$ cat src/rtl/fc_pe_feeder_if.sv
// fc_pe_feeder_if: start/busy/result handshake, buffer read port and PE operand bus of the FC PE feeder.
interface fc_pe_feeder_if #(
   parameter int DATA_WIDTH = 16,
   parameter int ADDR_WIDTH = 4
);
   logic                    start;
   logic                    busy;
   logic [ADDR_WIDTH-1:0]   rd_addr;
   logic [DATA_WIDTH-1:0]   in_rd_data;
   logic [DATA_WIDTH-1:0]   w_rd_data;
   logic [DATA_WIDTH-1:0]   input_fc;
   logic [DATA_WIDTH-1:0]   iweight_FC;
   logic                    start_FC;
   logic [2*DATA_WIDTH-1:0] output_fc;
   logic [2*DATA_WIDTH-1:0] result_fc;
   logic                    result_valid;
   modport master (
      input  start, in_rd_data, w_rd_data, output_fc,
      output busy, rd_addr, input_fc, iweight_FC, start_FC, result_fc, result_valid
   );
   modport slave (
      output start, in_rd_data, w_rd_data, output_fc,
      input  busy, rd_addr, input_fc, iweight_FC, start_FC, result_fc, result_valid
   );
endinterface

$ cat src/rtl/fc_pe_feeder.sv
// fc_pe_feeder: reads activation/weight buffers, feeds spaced operand pairs to one FC PE, captures its sum.
// Define FC_FEEDER_RELU_EN to clamp negative captured results to zero.
module fc_pe_feeder #(
   parameter int DATA_WIDTH   = 16,
   parameter int N_INPUTS     = 16,
   parameter int ADDR_WIDTH   = 4,
   parameter int STEP_CYCLES  = 4,
   parameter int DRAIN_CYCLES = 6
) (
   input logic            clk,
   input logic            reset,
   fc_pe_feeder_if.master bus
);
   localparam int MAX_CNT = STEP_CYCLES > DRAIN_CYCLES ? STEP_CYCLES : DRAIN_CYCLES;
   localparam int CW = $clog2(MAX_CNT + 1);
   localparam logic [CW-1:0] STEP_LAST = CW'(STEP_CYCLES - 1);
   localparam logic [CW-1:0] DRAIN_LAST = CW'(DRAIN_CYCLES);
   localparam logic [ADDR_WIDTH-1:0] LAST_IDX = ADDR_WIDTH'(N_INPUTS - 1);
   if (STEP_CYCLES < 1 || DRAIN_CYCLES < 1 || N_INPUTS < 1 || N_INPUTS > 2**ADDR_WIDTH) begin : g_bad_params
      $error("fc_pe_feeder: illegal STEP_CYCLES/DRAIN_CYCLES/N_INPUTS/ADDR_WIDTH");
   end
   typedef enum logic [1:0] {IDLE, CLEAR, FEED, DRAIN} state_t;
   state_t                  r_state, w_state;
   logic [CW-1:0]           r_cnt, w_cnt;
   logic [ADDR_WIDTH-1:0]   r_idx, w_idx, w_addr, r_rd_addr;
   logic [DATA_WIDTH-1:0]   r_in, r_w;
   logic [2*DATA_WIDTH-1:0] r_result, w_res;
   logic                    w_load, w_cap, r_start_fc, r_busy, r_valid;
   // r_cnt is the step phase in FEED (0 = load cycle) and the drain age in DRAIN
   always_comb begin
      w_state = r_state;
      w_cnt = r_cnt;
      w_idx = r_idx;
      w_load = 1'b0;
      w_cap = 1'b0;
      case (r_state)
         IDLE: begin
            w_state = bus.start ? CLEAR : IDLE;
            w_cnt = '0;
            w_idx = '0;
         end
         CLEAR: w_state = FEED;
         FEED: begin
            w_load = r_cnt == '0;
            w_cnt = r_cnt == STEP_LAST ? '0 : r_cnt + CW'(1);
            w_idx = r_cnt == STEP_LAST && r_idx != LAST_IDX ? r_idx + ADDR_WIDTH'(1) : r_idx;
            if (w_load && r_idx == LAST_IDX) begin
               w_state = DRAIN;
               w_cnt = '0;
            end
         end
         default: begin
            w_cap = r_cnt == DRAIN_LAST;
            w_state = w_cap ? IDLE : DRAIN;
            w_cnt = r_cnt + CW'(1);
         end
      endcase
      // address leads the load by one cycle so buffer data arrives exactly on the load cycle
      w_addr = w_state inside {FEED, DRAIN} ?
               (w_idx == LAST_IDX ? LAST_IDX : w_idx + ADDR_WIDTH'(w_cnt == STEP_LAST)) : '0;
`ifdef FC_FEEDER_RELU_EN
      w_res = bus.output_fc[2*DATA_WIDTH-1] ? '0 : bus.output_fc;
`else
      w_res = bus.output_fc;
`endif
   end
   always_ff @(posedge clk) begin
      if (reset) begin
         r_state <= IDLE;
         r_cnt <= '0;
         r_idx <= '0;
         r_rd_addr <= '0;
         r_in <= '0;
         r_w <= '0;
         r_start_fc <= 1'b1;
         r_busy <= 1'b0;
         r_valid <= 1'b0;
         r_result <= '0;
      end else begin
         r_state <= w_state;
         r_cnt <= w_cnt;
         r_idx <= w_idx;
         r_rd_addr <= w_addr;
         r_in <= w_load ? bus.in_rd_data : '0;
         r_w <= w_load ? bus.w_rd_data : '0;
         r_start_fc <= w_state inside {IDLE, CLEAR};
         r_busy <= w_state != IDLE;
         r_valid <= w_cap;
         if (w_cap) r_result <= w_res;
      end
   end
   assign bus.busy = r_busy;
   assign bus.rd_addr = r_rd_addr;
   assign bus.input_fc = r_in;
   assign bus.iweight_FC = r_w;
   assign bus.start_FC = r_start_fc;
   assign bus.result_fc = r_result;
   assign bus.result_valid = r_valid;
endmodule
$ cat src/flat_wrapper.sv
// flat-port wrapper written by rule: the top's interface ports become plain ports
module fc_pe_feeder_flat 
#(
   parameter int DATA_WIDTH   = 16,
   parameter int N_INPUTS     = 16,
   parameter int ADDR_WIDTH   = 4,
   parameter int STEP_CYCLES  = 4,
   parameter int DRAIN_CYCLES = 6
)
  (clk, reset, bus_start, bus_in_rd_data, bus_w_rd_data, bus_output_fc, bus_busy, bus_rd_addr, bus_input_fc, bus_iweight_FC, bus_start_FC, bus_result_fc, bus_result_valid);
  fc_pe_feeder_if #(.DATA_WIDTH(DATA_WIDTH), .ADDR_WIDTH(ADDR_WIDTH)) bus_i ();
  input logic clk;
  input logic reset;
  input wire logic [$bits(bus_i.start)-1:0] bus_start;
  input wire logic [$bits(bus_i.in_rd_data)-1:0] bus_in_rd_data;
  input wire logic [$bits(bus_i.w_rd_data)-1:0] bus_w_rd_data;
  input wire logic [$bits(bus_i.output_fc)-1:0] bus_output_fc;
  output wire logic [$bits(bus_i.busy)-1:0] bus_busy;
  output wire logic [$bits(bus_i.rd_addr)-1:0] bus_rd_addr;
  output wire logic [$bits(bus_i.input_fc)-1:0] bus_input_fc;
  output wire logic [$bits(bus_i.iweight_FC)-1:0] bus_iweight_FC;
  output wire logic [$bits(bus_i.start_FC)-1:0] bus_start_FC;
  output wire logic [$bits(bus_i.result_fc)-1:0] bus_result_fc;
  output wire logic [$bits(bus_i.result_valid)-1:0] bus_result_valid;
  assign bus_i.start = bus_start;
  assign bus_i.in_rd_data = bus_in_rd_data;
  assign bus_i.w_rd_data = bus_w_rd_data;
  assign bus_i.output_fc = bus_output_fc;
  assign bus_busy = bus_i.busy;
  assign bus_rd_addr = bus_i.rd_addr;
  assign bus_input_fc = bus_i.input_fc;
  assign bus_iweight_FC = bus_i.iweight_FC;
  assign bus_start_FC = bus_i.start_FC;
  assign bus_result_fc = bus_i.result_fc;
  assign bus_result_valid = bus_i.result_valid;
  fc_pe_feeder #(.DATA_WIDTH(DATA_WIDTH), .N_INPUTS(N_INPUTS), .ADDR_WIDTH(ADDR_WIDTH), .STEP_CYCLES(STEP_CYCLES), .DRAIN_CYCLES(DRAIN_CYCLES)) u_core (.clk(clk), .reset(reset), .bus(bus_i));
endmodule
$ cat config.mk
export PLATFORM = ihp-sg13g2
export DESIGN_NAME = fc_pe_feeder_flat
export DESIGN_NICKNAME = d
export VERILOG_FILES = /design/src/rtl/fc_pe_feeder_if.sv /design/src/rtl/fc_pe_feeder.sv /design/src/flat_wrapper.sv
export SDC_FILE = /design/constraint.sdc
export NUM_CORES = 1
export LEC_CHECK = 0
export ABC_AREA = 0
export BUFFER_PORTS_ARGS = -buffer_cell sg13g2_buf_1
export CAP_MARGIN = 20
export CORE_ASPECT_RATIO = 0.7
export CORE_MARGIN = 20
export CORE_UTILIZATION = 49
export DETAILED_ROUTE_END_ITERATION = 8
export GPL_TIMING_DRIVEN = 0
export PLACE_DENSITY = 0.86
export SLEW_MARGIN = 5
export SYNTH_ARGS = -nofsm -noshare
export SYNTH_HDL_FRONTEND = slang
export SYNTH_SLANG_ARGS = --single-unit
$ cat constraint.sdc
create_clock -name clk -period 1.28 [get_ports clk]
set_input_delay 0.128 -clock clk [delete_from_list [all_inputs] [get_ports clk]]
set_output_delay 0.128 -clock clk [all_outputs]
set_load 0.02 [all_outputs]
$ cat ihp-sg13g2_excerpts/config.mk
# Excerpt of ihp-sg13g2/config.mk
# The design's config.mk overrides what is set with ?=.
export DONT_USE_CELLS += \
sg13g2_lgcp_1 \
sg13g2_sighold \
sg13g2_slgcp_1 \
sg13g2_dfrbp_2
export MIN_ROUTING_LAYER    ?= Metal2
export MAX_ROUTING_LAYER    ?= Metal5
$ cat ihp-sg13g2_excerpts/tech.lef
# Excerpt of ihp-sg13g2/lef/sg13g2_tech.lef
LAYER Metal1
  TYPE ROUTING ;
  DIRECTION HORIZONTAL ;
  PITCH 0.42 ;
  WIDTH 0.16 ;
END Metal1
LAYER Metal2
  TYPE ROUTING ;
  DIRECTION VERTICAL ;
  PITCH 0.48 ;
  WIDTH 0.20 ;
END Metal2
LAYER Metal3
  TYPE ROUTING ;
  DIRECTION HORIZONTAL ;
  PITCH 0.42 ;
  WIDTH 0.20 ;
END Metal3
LAYER Metal4
  TYPE ROUTING ;
  DIRECTION VERTICAL ;
  PITCH 0.48 ;
  WIDTH 0.20 ;
END Metal4
LAYER Metal5
  TYPE ROUTING ;
  DIRECTION HORIZONTAL ;
  PITCH 0.42 ;
  WIDTH 0.20 ;
END Metal5
# Excerpt of ihp-sg13g2/lef/sg13g2_stdcell.lef
SITE CoreSite
  CLASS CORE ;
  SIZE 0.48 BY 3.78 ;
END CoreSite
$ cat ihp-sg13g2_excerpts/setRC.tcl
# Excerpt of ihp-sg13g2/setRC.tcl
# kohm/um and pF/um, for estimates until the routed wires are extracted.
set_layer_rc -layer Metal2 -resistance 2.53519E-03 -capacitance 1.69121E-04
set_layer_rc -layer Metal3 -resistance 1.54329E-03 -capacitance 1.82832E-04
set_layer_rc -layer Metal4 -resistance 6.31424E-04 -capacitance 1.66454E-04
set_layer_rc -layer Metal5 -resistance 6.84051E-04 -capacitance 8.57431E-05
set_wire_rc -signal -resistance 2.07259E-03 -capacitance 1.73072E-04
set_wire_rc -clock -resistance 2.48603E-03 -capacitance 1.44812E-04
$ cat ihp-sg13g2_excerpts/cells.lib
/* An excerpt, not the whole library; the values are those that the flow read. Cells: for some kinds
   of gate, the type with the most instances after synthesis. It also covers part of the worst setup
   path after layout. Some of that path's arcs have their delay table, with only the index points
   near the path's slews and loads. Everything else is left out. */
/* ihp-sg13g2/lib/sg13g2_stdcell_typ_1p20V_25C.lib */
library (sg13g2_stdcell_typ_1p20V_25C) {
  delay_model : table_lookup;
  capacitive_load_unit (1,pf);
  leakage_power_unit : "1pW";
  time_unit : "1ns";
  voltage_unit : "1V";
  input_threshold_pct_fall : 50;
  input_threshold_pct_rise : 50;
  nom_temperature : 25;
  nom_voltage : 1.2;
  output_threshold_pct_fall : 50;
  output_threshold_pct_rise : 50;
  slew_lower_threshold_pct_fall : 20;
  slew_lower_threshold_pct_rise : 20;
  slew_upper_threshold_pct_fall : 80;
  slew_upper_threshold_pct_rise : 80;
  operating_conditions (sg13g2_stdcell_typ_1p20V_25C) {
    process : 1;
    temperature : 25;
    voltage : 1.2;
  }
  lu_table_template (TIMING_DELAY_7x7ds1) {
    variable_1 : input_net_transition;
    variable_2 : total_output_net_capacitance;
  }
  cell (sg13g2_a21oi_1) {
    area : 9.072;
    cell_leakage_power : 114.477;
    pin (Y) {
      direction : "output";
      function : "!((A1*A2)+B1)";
      max_capacitance : 0.3;
    }
    pin (A1) {
      direction : "input";
      capacitance : 0.00301392;
    }
    pin (A2) {
      direction : "input";
      capacitance : 0.00304949;
    }
    pin (B1) {
      direction : "input";
      capacitance : 0.00287829;
    }
  }
  cell (sg13g2_and2_1) {
    area : 9.072;
    cell_leakage_power : 137.61;
    pin (X) {
      direction : "output";
      function : "(A*B)";
      max_capacitance : 0.3;
    }
    pin (A) {
      direction : "input";
      capacitance : 0.00254256;
    }
    pin (B) {
      direction : "input";
      capacitance : 0.00253612;
    }
  }
  cell (sg13g2_buf_16) {
    area : 45.36;
    pin (X) {
      direction : "output";
      function : "A";
      max_capacitance : 4.8;
      timing () {
        related_pin : "A";
        timing_sense : positive_unate;
        timing_type : combinational;
        cell_fall (TIMING_DELAY_7x7ds1) {
          index_1 ("0.0186, 0.0966");
          index_2 ("0.001, 0.3744");
          values ( \
            "0.0631229, 0.12956", \
            "0.100157, 0.167888" \
          );
        }
      }
    }
    pin (A) {
      direction : "input";
      capacitance : 0.0170499;
    }
  }
  cell (sg13g2_dfrbpq_1) {
    area : 48.9888;
    cell_leakage_power : 510.516;
    pin (Q) {
      direction : "output";
      function : "IQ";
      max_capacitance : 0.3;
      timing () {
        related_pin : "CLK";
        timing_sense : non_unate;
        timing_type : rising_edge;
        cell_fall (TIMING_DELAY_7x7ds1) {
          index_1 ("0.0186, 0.0966");
          index_2 ("0.001, 0.0234");
          values ( \
            "0.154285, 0.209118", \
            "0.191894, 0.246853" \
          );
        }
      }
    }
    pin (CLK) {
      direction : "input";
      capacitance : 0.00276968;
    }
    pin (D) {
      direction : "input";
      capacitance : 0.00141962;
    }
    pin (RESET_B) {
      direction : "input";
      capacitance : 0.00508666;
    }
    ff (IQ,IQN) {
      clear : "RESET_B'";
      clocked_on : "CLK";
      next_state : "D";
    }
  }
  cell (sg13g2_nand2_1) {
    area : 7.2576;
    cell_leakage_power : 81.2456;
    pin (Y) {
      direction : "output";
      function : "!(A*B)";
      max_capacitance : 0.3;
      timing () {
        related_pin : "B";
        timing_sense : negative_unate;
        timing_type : combinational;
        cell_fall (TIMING_DELAY_7x7ds1) {
          index_1 ("0.0186, 0.0966");
          index_2 ("0.001, 0.0234");
          values ( \
            "0.0350609, 0.128175", \
            "0.0596944, 0.16506" \
          );
        }
      }
    }
    pin (A) {
      direction : "input";
      capacitance : 0.00288593;
    }
    pin (B) {
      direction : "input";
      capacitance : 0.00297812;
    }
  }
  cell (sg13g2_nor2_2) {
    area : 10.8864;
    pin (Y) {
      direction : "output";
      function : "!(A+B)";
      max_capacitance : 0.3;
      timing () {
        related_pin : "B";
        timing_sense : negative_unate;
        timing_type : combinational;
        cell_rise (TIMING_DELAY_7x7ds1) {
          index_1 ("0.0186, 0.0966, 0.174");
          index_2 ("0.001, 0.0234, 0.039");
          values ( \
            "0.0310609, 0.0993172, 0.144975", \
            "0.0515849, 0.133242, 0.179925", \
            "0.062146, 0.161613, 0.212425" \
          );
        }
      }
    }
    pin (A) {
      direction : "input";
      capacitance : 0.00580332;
    }
    pin (B) {
      direction : "input";
      capacitance : 0.00560432;
    }
  }
}
# Use of the excerpt's cells after synthesis
[synth_cells_by_type]
columns = ["lib_cell", "n", "area_um2"]
rows = [
  ["dfrbpq_1", 80, 3919.1],
  ["nand2_1", 71, 515.3],
  ["a21oi_1", 39, 353.8],
  ["and2_1", 34, 308.4],
  ["buf_16", 2, 90.7],
  ["nor2_2", 1, 10.9],
  ["types not in the excerpt (22)", 85, 763.7],
  ["total", 312, 5962.0],
]

# Cell delays on the worst setup path of the routed design
# Extracted parasitics: loads include the wires, and delays are computed at the effective capacitance, not at the whole load.
[layout_path_start]
kind = "register to register"
launch_clock_arrival_ns = 0.3251
[layout_path_arcs]
columns = ["lib_cell", "pins", "edges", "wire_delay_in_ns", "input_slew_ns", "fanout", "load_cap_pF", "arc_delay_ns"]
rows = [
  ["dfrbpq_1", "CLK->Q", "rise->fall", 0.0000, 0.0323, 1, 0.0173, 0.2006],
  ["buf_16", "A->X", "fall->fall", 0.0002, 0.0609, 3, 0.0139, 0.0855],
  ["buf_2", "A->X", "fall->fall", 0.0002, 0.0201, 8, 0.0356, 0.1079],
  ["nor2_1", "A->Y", "fall->rise", 0.0004, 0.0664, 2, 0.0082, 0.1000],
  ["nand2_1", "B->Y", "rise->fall", 0.0001, 0.0862, 1, 0.0074, 0.0862],
  ["nor2_2", "B->Y", "fall->rise", 0.0001, 0.0650, 5, 0.0249, 0.1236],
  ["buf_1", "A->X", "rise->rise", 0.0006, 0.1198, 3, 0.0196, 0.1443],
  ["buf_2", "A->X", "rise->rise", 0.0001, 0.0884, 8, 0.0359, 0.1434],
  ["and2_1", "B->X", "rise->rise", 0.0008, 0.0829, 1, 0.0095, 0.1226],
]
[layout_path_end]
t_arrival_ns = 1.4419
t_required_ns = 1.4936
slack_ns = 0.0517

==> run summary <==
Cells after DPL - 545
Final Slew Violations - 0
DR pass1 iterations - 5
Initial Utilization - 52.14%
hold depth - 3
global route overflow - 0
reg2reg path depth - 8
top cells by count, synth - dfrbpq_1 (80), nand2_1 (71), a21oi_1 (39)
initial antenna violation count - 0
most common cell in the netlist - dfrbpq_1
Placeable Area - 11,430 um2
TritonCTS clock tree - done
Clk Latency, worst-skew pair - 0.33 ns
# diodes - 0
DP Area - 7653 um2
status - complete, but fails checks
# setup viols final - 0
Static Leak - 217.3 nW
Distinct cells, synth - 28
RSZ-0062 raised after global routing - yes
worst path arrival time - 1.44 ns
Root Driver - buf_4
Data required, critical path - 1.49 ns
Fill cells - 382
per-cell routed wire length - 28.10 um
FF+latch count, synth - 80
max frequency - 814.1 MHz
number of global-route vias before repair - 3,368
pins over their fanout limit - 1
synthesized area - 5962 um2
Worst Setup End Kind - register
Max-Cap Viols - 0
period utilisation layout - 95.96%
largest net degree at the start of global routing - 17
power density over the cells - 584.8 nW/um2
Layout area overhead - 55.78%
part of the Yosys area used for sequential elements - 65.73%
Top FF cell, synth - dfrbpq_1
fin cells - 638
Clock Path Buffers - 2
Remaining DRCs - 0
I/O pin total - 138
vias per cell - 5.343
cells after synthesis - 312
buffers added on ports - 137
fin nets - 707
Finished Core Util - 81.23%
die height - 132.3 um
first-pass GRT wire length - 26,240 um
Final GP Congestion - 0.5028
Setup Skew - 0.008807 ns
share of the synthesized area in the top cell type - 65.73%
# Taps - 0
Slew HR - 91.08%
H-tree levels - 4
Worst-path clk slew - 0.04 ns
synth top area cells - dfrbpq_1 (66%), nand2_1 (8.6%), a21oi_1 (5.9%)
FP Rows - 23
DR iter-0 viols - 265
Worst setup SP type - register
post-DP HPWL - 10,990 um
Yosys top cell by area - dfrbpq_1
clk sinks - 80
WHS - 0.03956 ns
design area - 9288 um2
Syn Area/Cell - 19.11 um2
worst slew pin tran - 0.2236 ns
CP max FO - 8
CP Class - register to register
worst vdd ir - 8.049 mV
failing checks - fanout limit
Final ANT Viol Nets - 0
vias - 3,409
share of post-route cells with drive strength above 1 - 7.680%
final hold vios - 0
number of buffers created by CTS - 17
worst min path class - primary input to register
DRT Wirelength - 17,930 um
gr usage total - 10.64%
Horiz. Die Dim - 171.8 um
Ys Warns - 1
crit path time final - 1.228 ns
Die ar. - 22,730 um2
[stage by stage]
step                setup TNS (ns)  power [mW]  setup WS [ns]
floorplan                        0       3.593         0.1358
global placement                 0       3.671       0.003864
detailed placement          -8.459       3.688        -0.2138
CTS                              0       5.372       0.002562
global route              -0.01541       5.560      -0.007863
finish                           0       5.432        0.05169
[logic make-up (layout without fill, tap and decap cells)]
group                  Yosys count  in the layout  synth area share [%]
AO/OA/AOI/OAI                   51             51                 8.063
XOR/XNOR                         2              2                0.4869
buffers and inverters           26            273                 4.291
flip-flops                      80             80                 65.73
multiplexers                     2              2                0.6391
other                            1             80                0.1217
AND/OR/NAND/NOR                150            150                 20.66
[state kept, by name (all words and copies together) (netlist names)]
register,count
u_core.bus.result_valid,1
u_core.r_cnt,3
u_core.bus.iweight_FC,16
u_core.bus.result_fc,32
u_core.r_idx,4
u_core.bus.busy,1
u_core.bus.start_FC,1
u_core.r_state,2
u_core.bus.input_fc,16
u_core.bus.rd_addr,4
[final timing paths]
kind | from | end | slack (ns)
worst max-delay path | u_core.r_state[0] | u_core.bus.input_fc[13] | 0.05
worst min-delay path | bus_start | u_core.r_state[0] | 0.04
worst max register to register | u_core.r_state[0] | u_core.bus.input_fc[13] | 0.05
worst min register to register | u_core.bus.result_fc[29] | u_core.bus.result_fc[29] | 0.30
[area by class of cell]
type	count	area, um2	share of cell area, %
Multi-Input combinational cell	205	1805	19.44
Tie cell	80	580.6	6.251
Inverter	7	38.10	0.4102
Timing Repair Buffer	230	2310	24.87
Clock buffer	17	391.9	4.220
Buffer	19	237.7	2.559
Sequential cell	80	3925	42.25
[layout by cell type (no fill, tap or decap), drive strengths merged]
master / synthesis / layout
or3: 1 / 1
a221oi: 1 / 1
or2: 3 / 3
and3: 1 / 1
nand3: 8 / 8
and2: 34 / 34
nand3b: 1 / 1
nand2b: 3 / 3
a21oi: 39 / 39
xor2: 2 / 2
nand2: 71 / 71
nor2b: 7 / 7
o21ai: 6 / 6
inv: 7 / 7
mux2: 2 / 2
nor2: 15 / 15
dlygate4sd3: 0 / 64
dfrbpq: 80 / 80
buf: 19 / 202
a21o: 2 / 2
a22oi: 3 / 3
nand4: 5 / 5
nor3: 1 / 1
tiehi: 1 / 80
[power by group]
group,internal [mW],switching (mW),total [mW]
clock,0.941,0.679,1.62
combinational,0.203,0.170,0.373
sequential,3.43,0.0117,3.44
total,4.57,0.860,5.43
[worst max-delay path: stages, from the launching register on]
cell and delay [ns]:
dfrbpq_1 0.20, buf_16 0.09, buf_2 0.11, nor2_1 0.10
nand2_1 0.09, nor2_2 0.12, buf_1 0.14, buf_2 0.14
and2_1 0.12
[timing repair]
item	4_1_cts	5_1_grt
pin swaps	4	6
gates resized for setup	9	23
hold buffers	64	0
cloned	0	0
endpoints found under the hold margin	64	0
endpoints found under the setup margin	55	56
setup buffers	8	4
[routing by layer]
metal   up-vias  routed length (um)  GRT usage (%)  share of wire (%)
Metal2     1551               10020          29.20                 56
Metal4        2                1415          1.354                7.9
Metal1     1656                   -              -                  -
Metal5        -                  24              0               0.13
Metal3      200                6467          13.85                 36
Power figures use the tool's default switching activity.
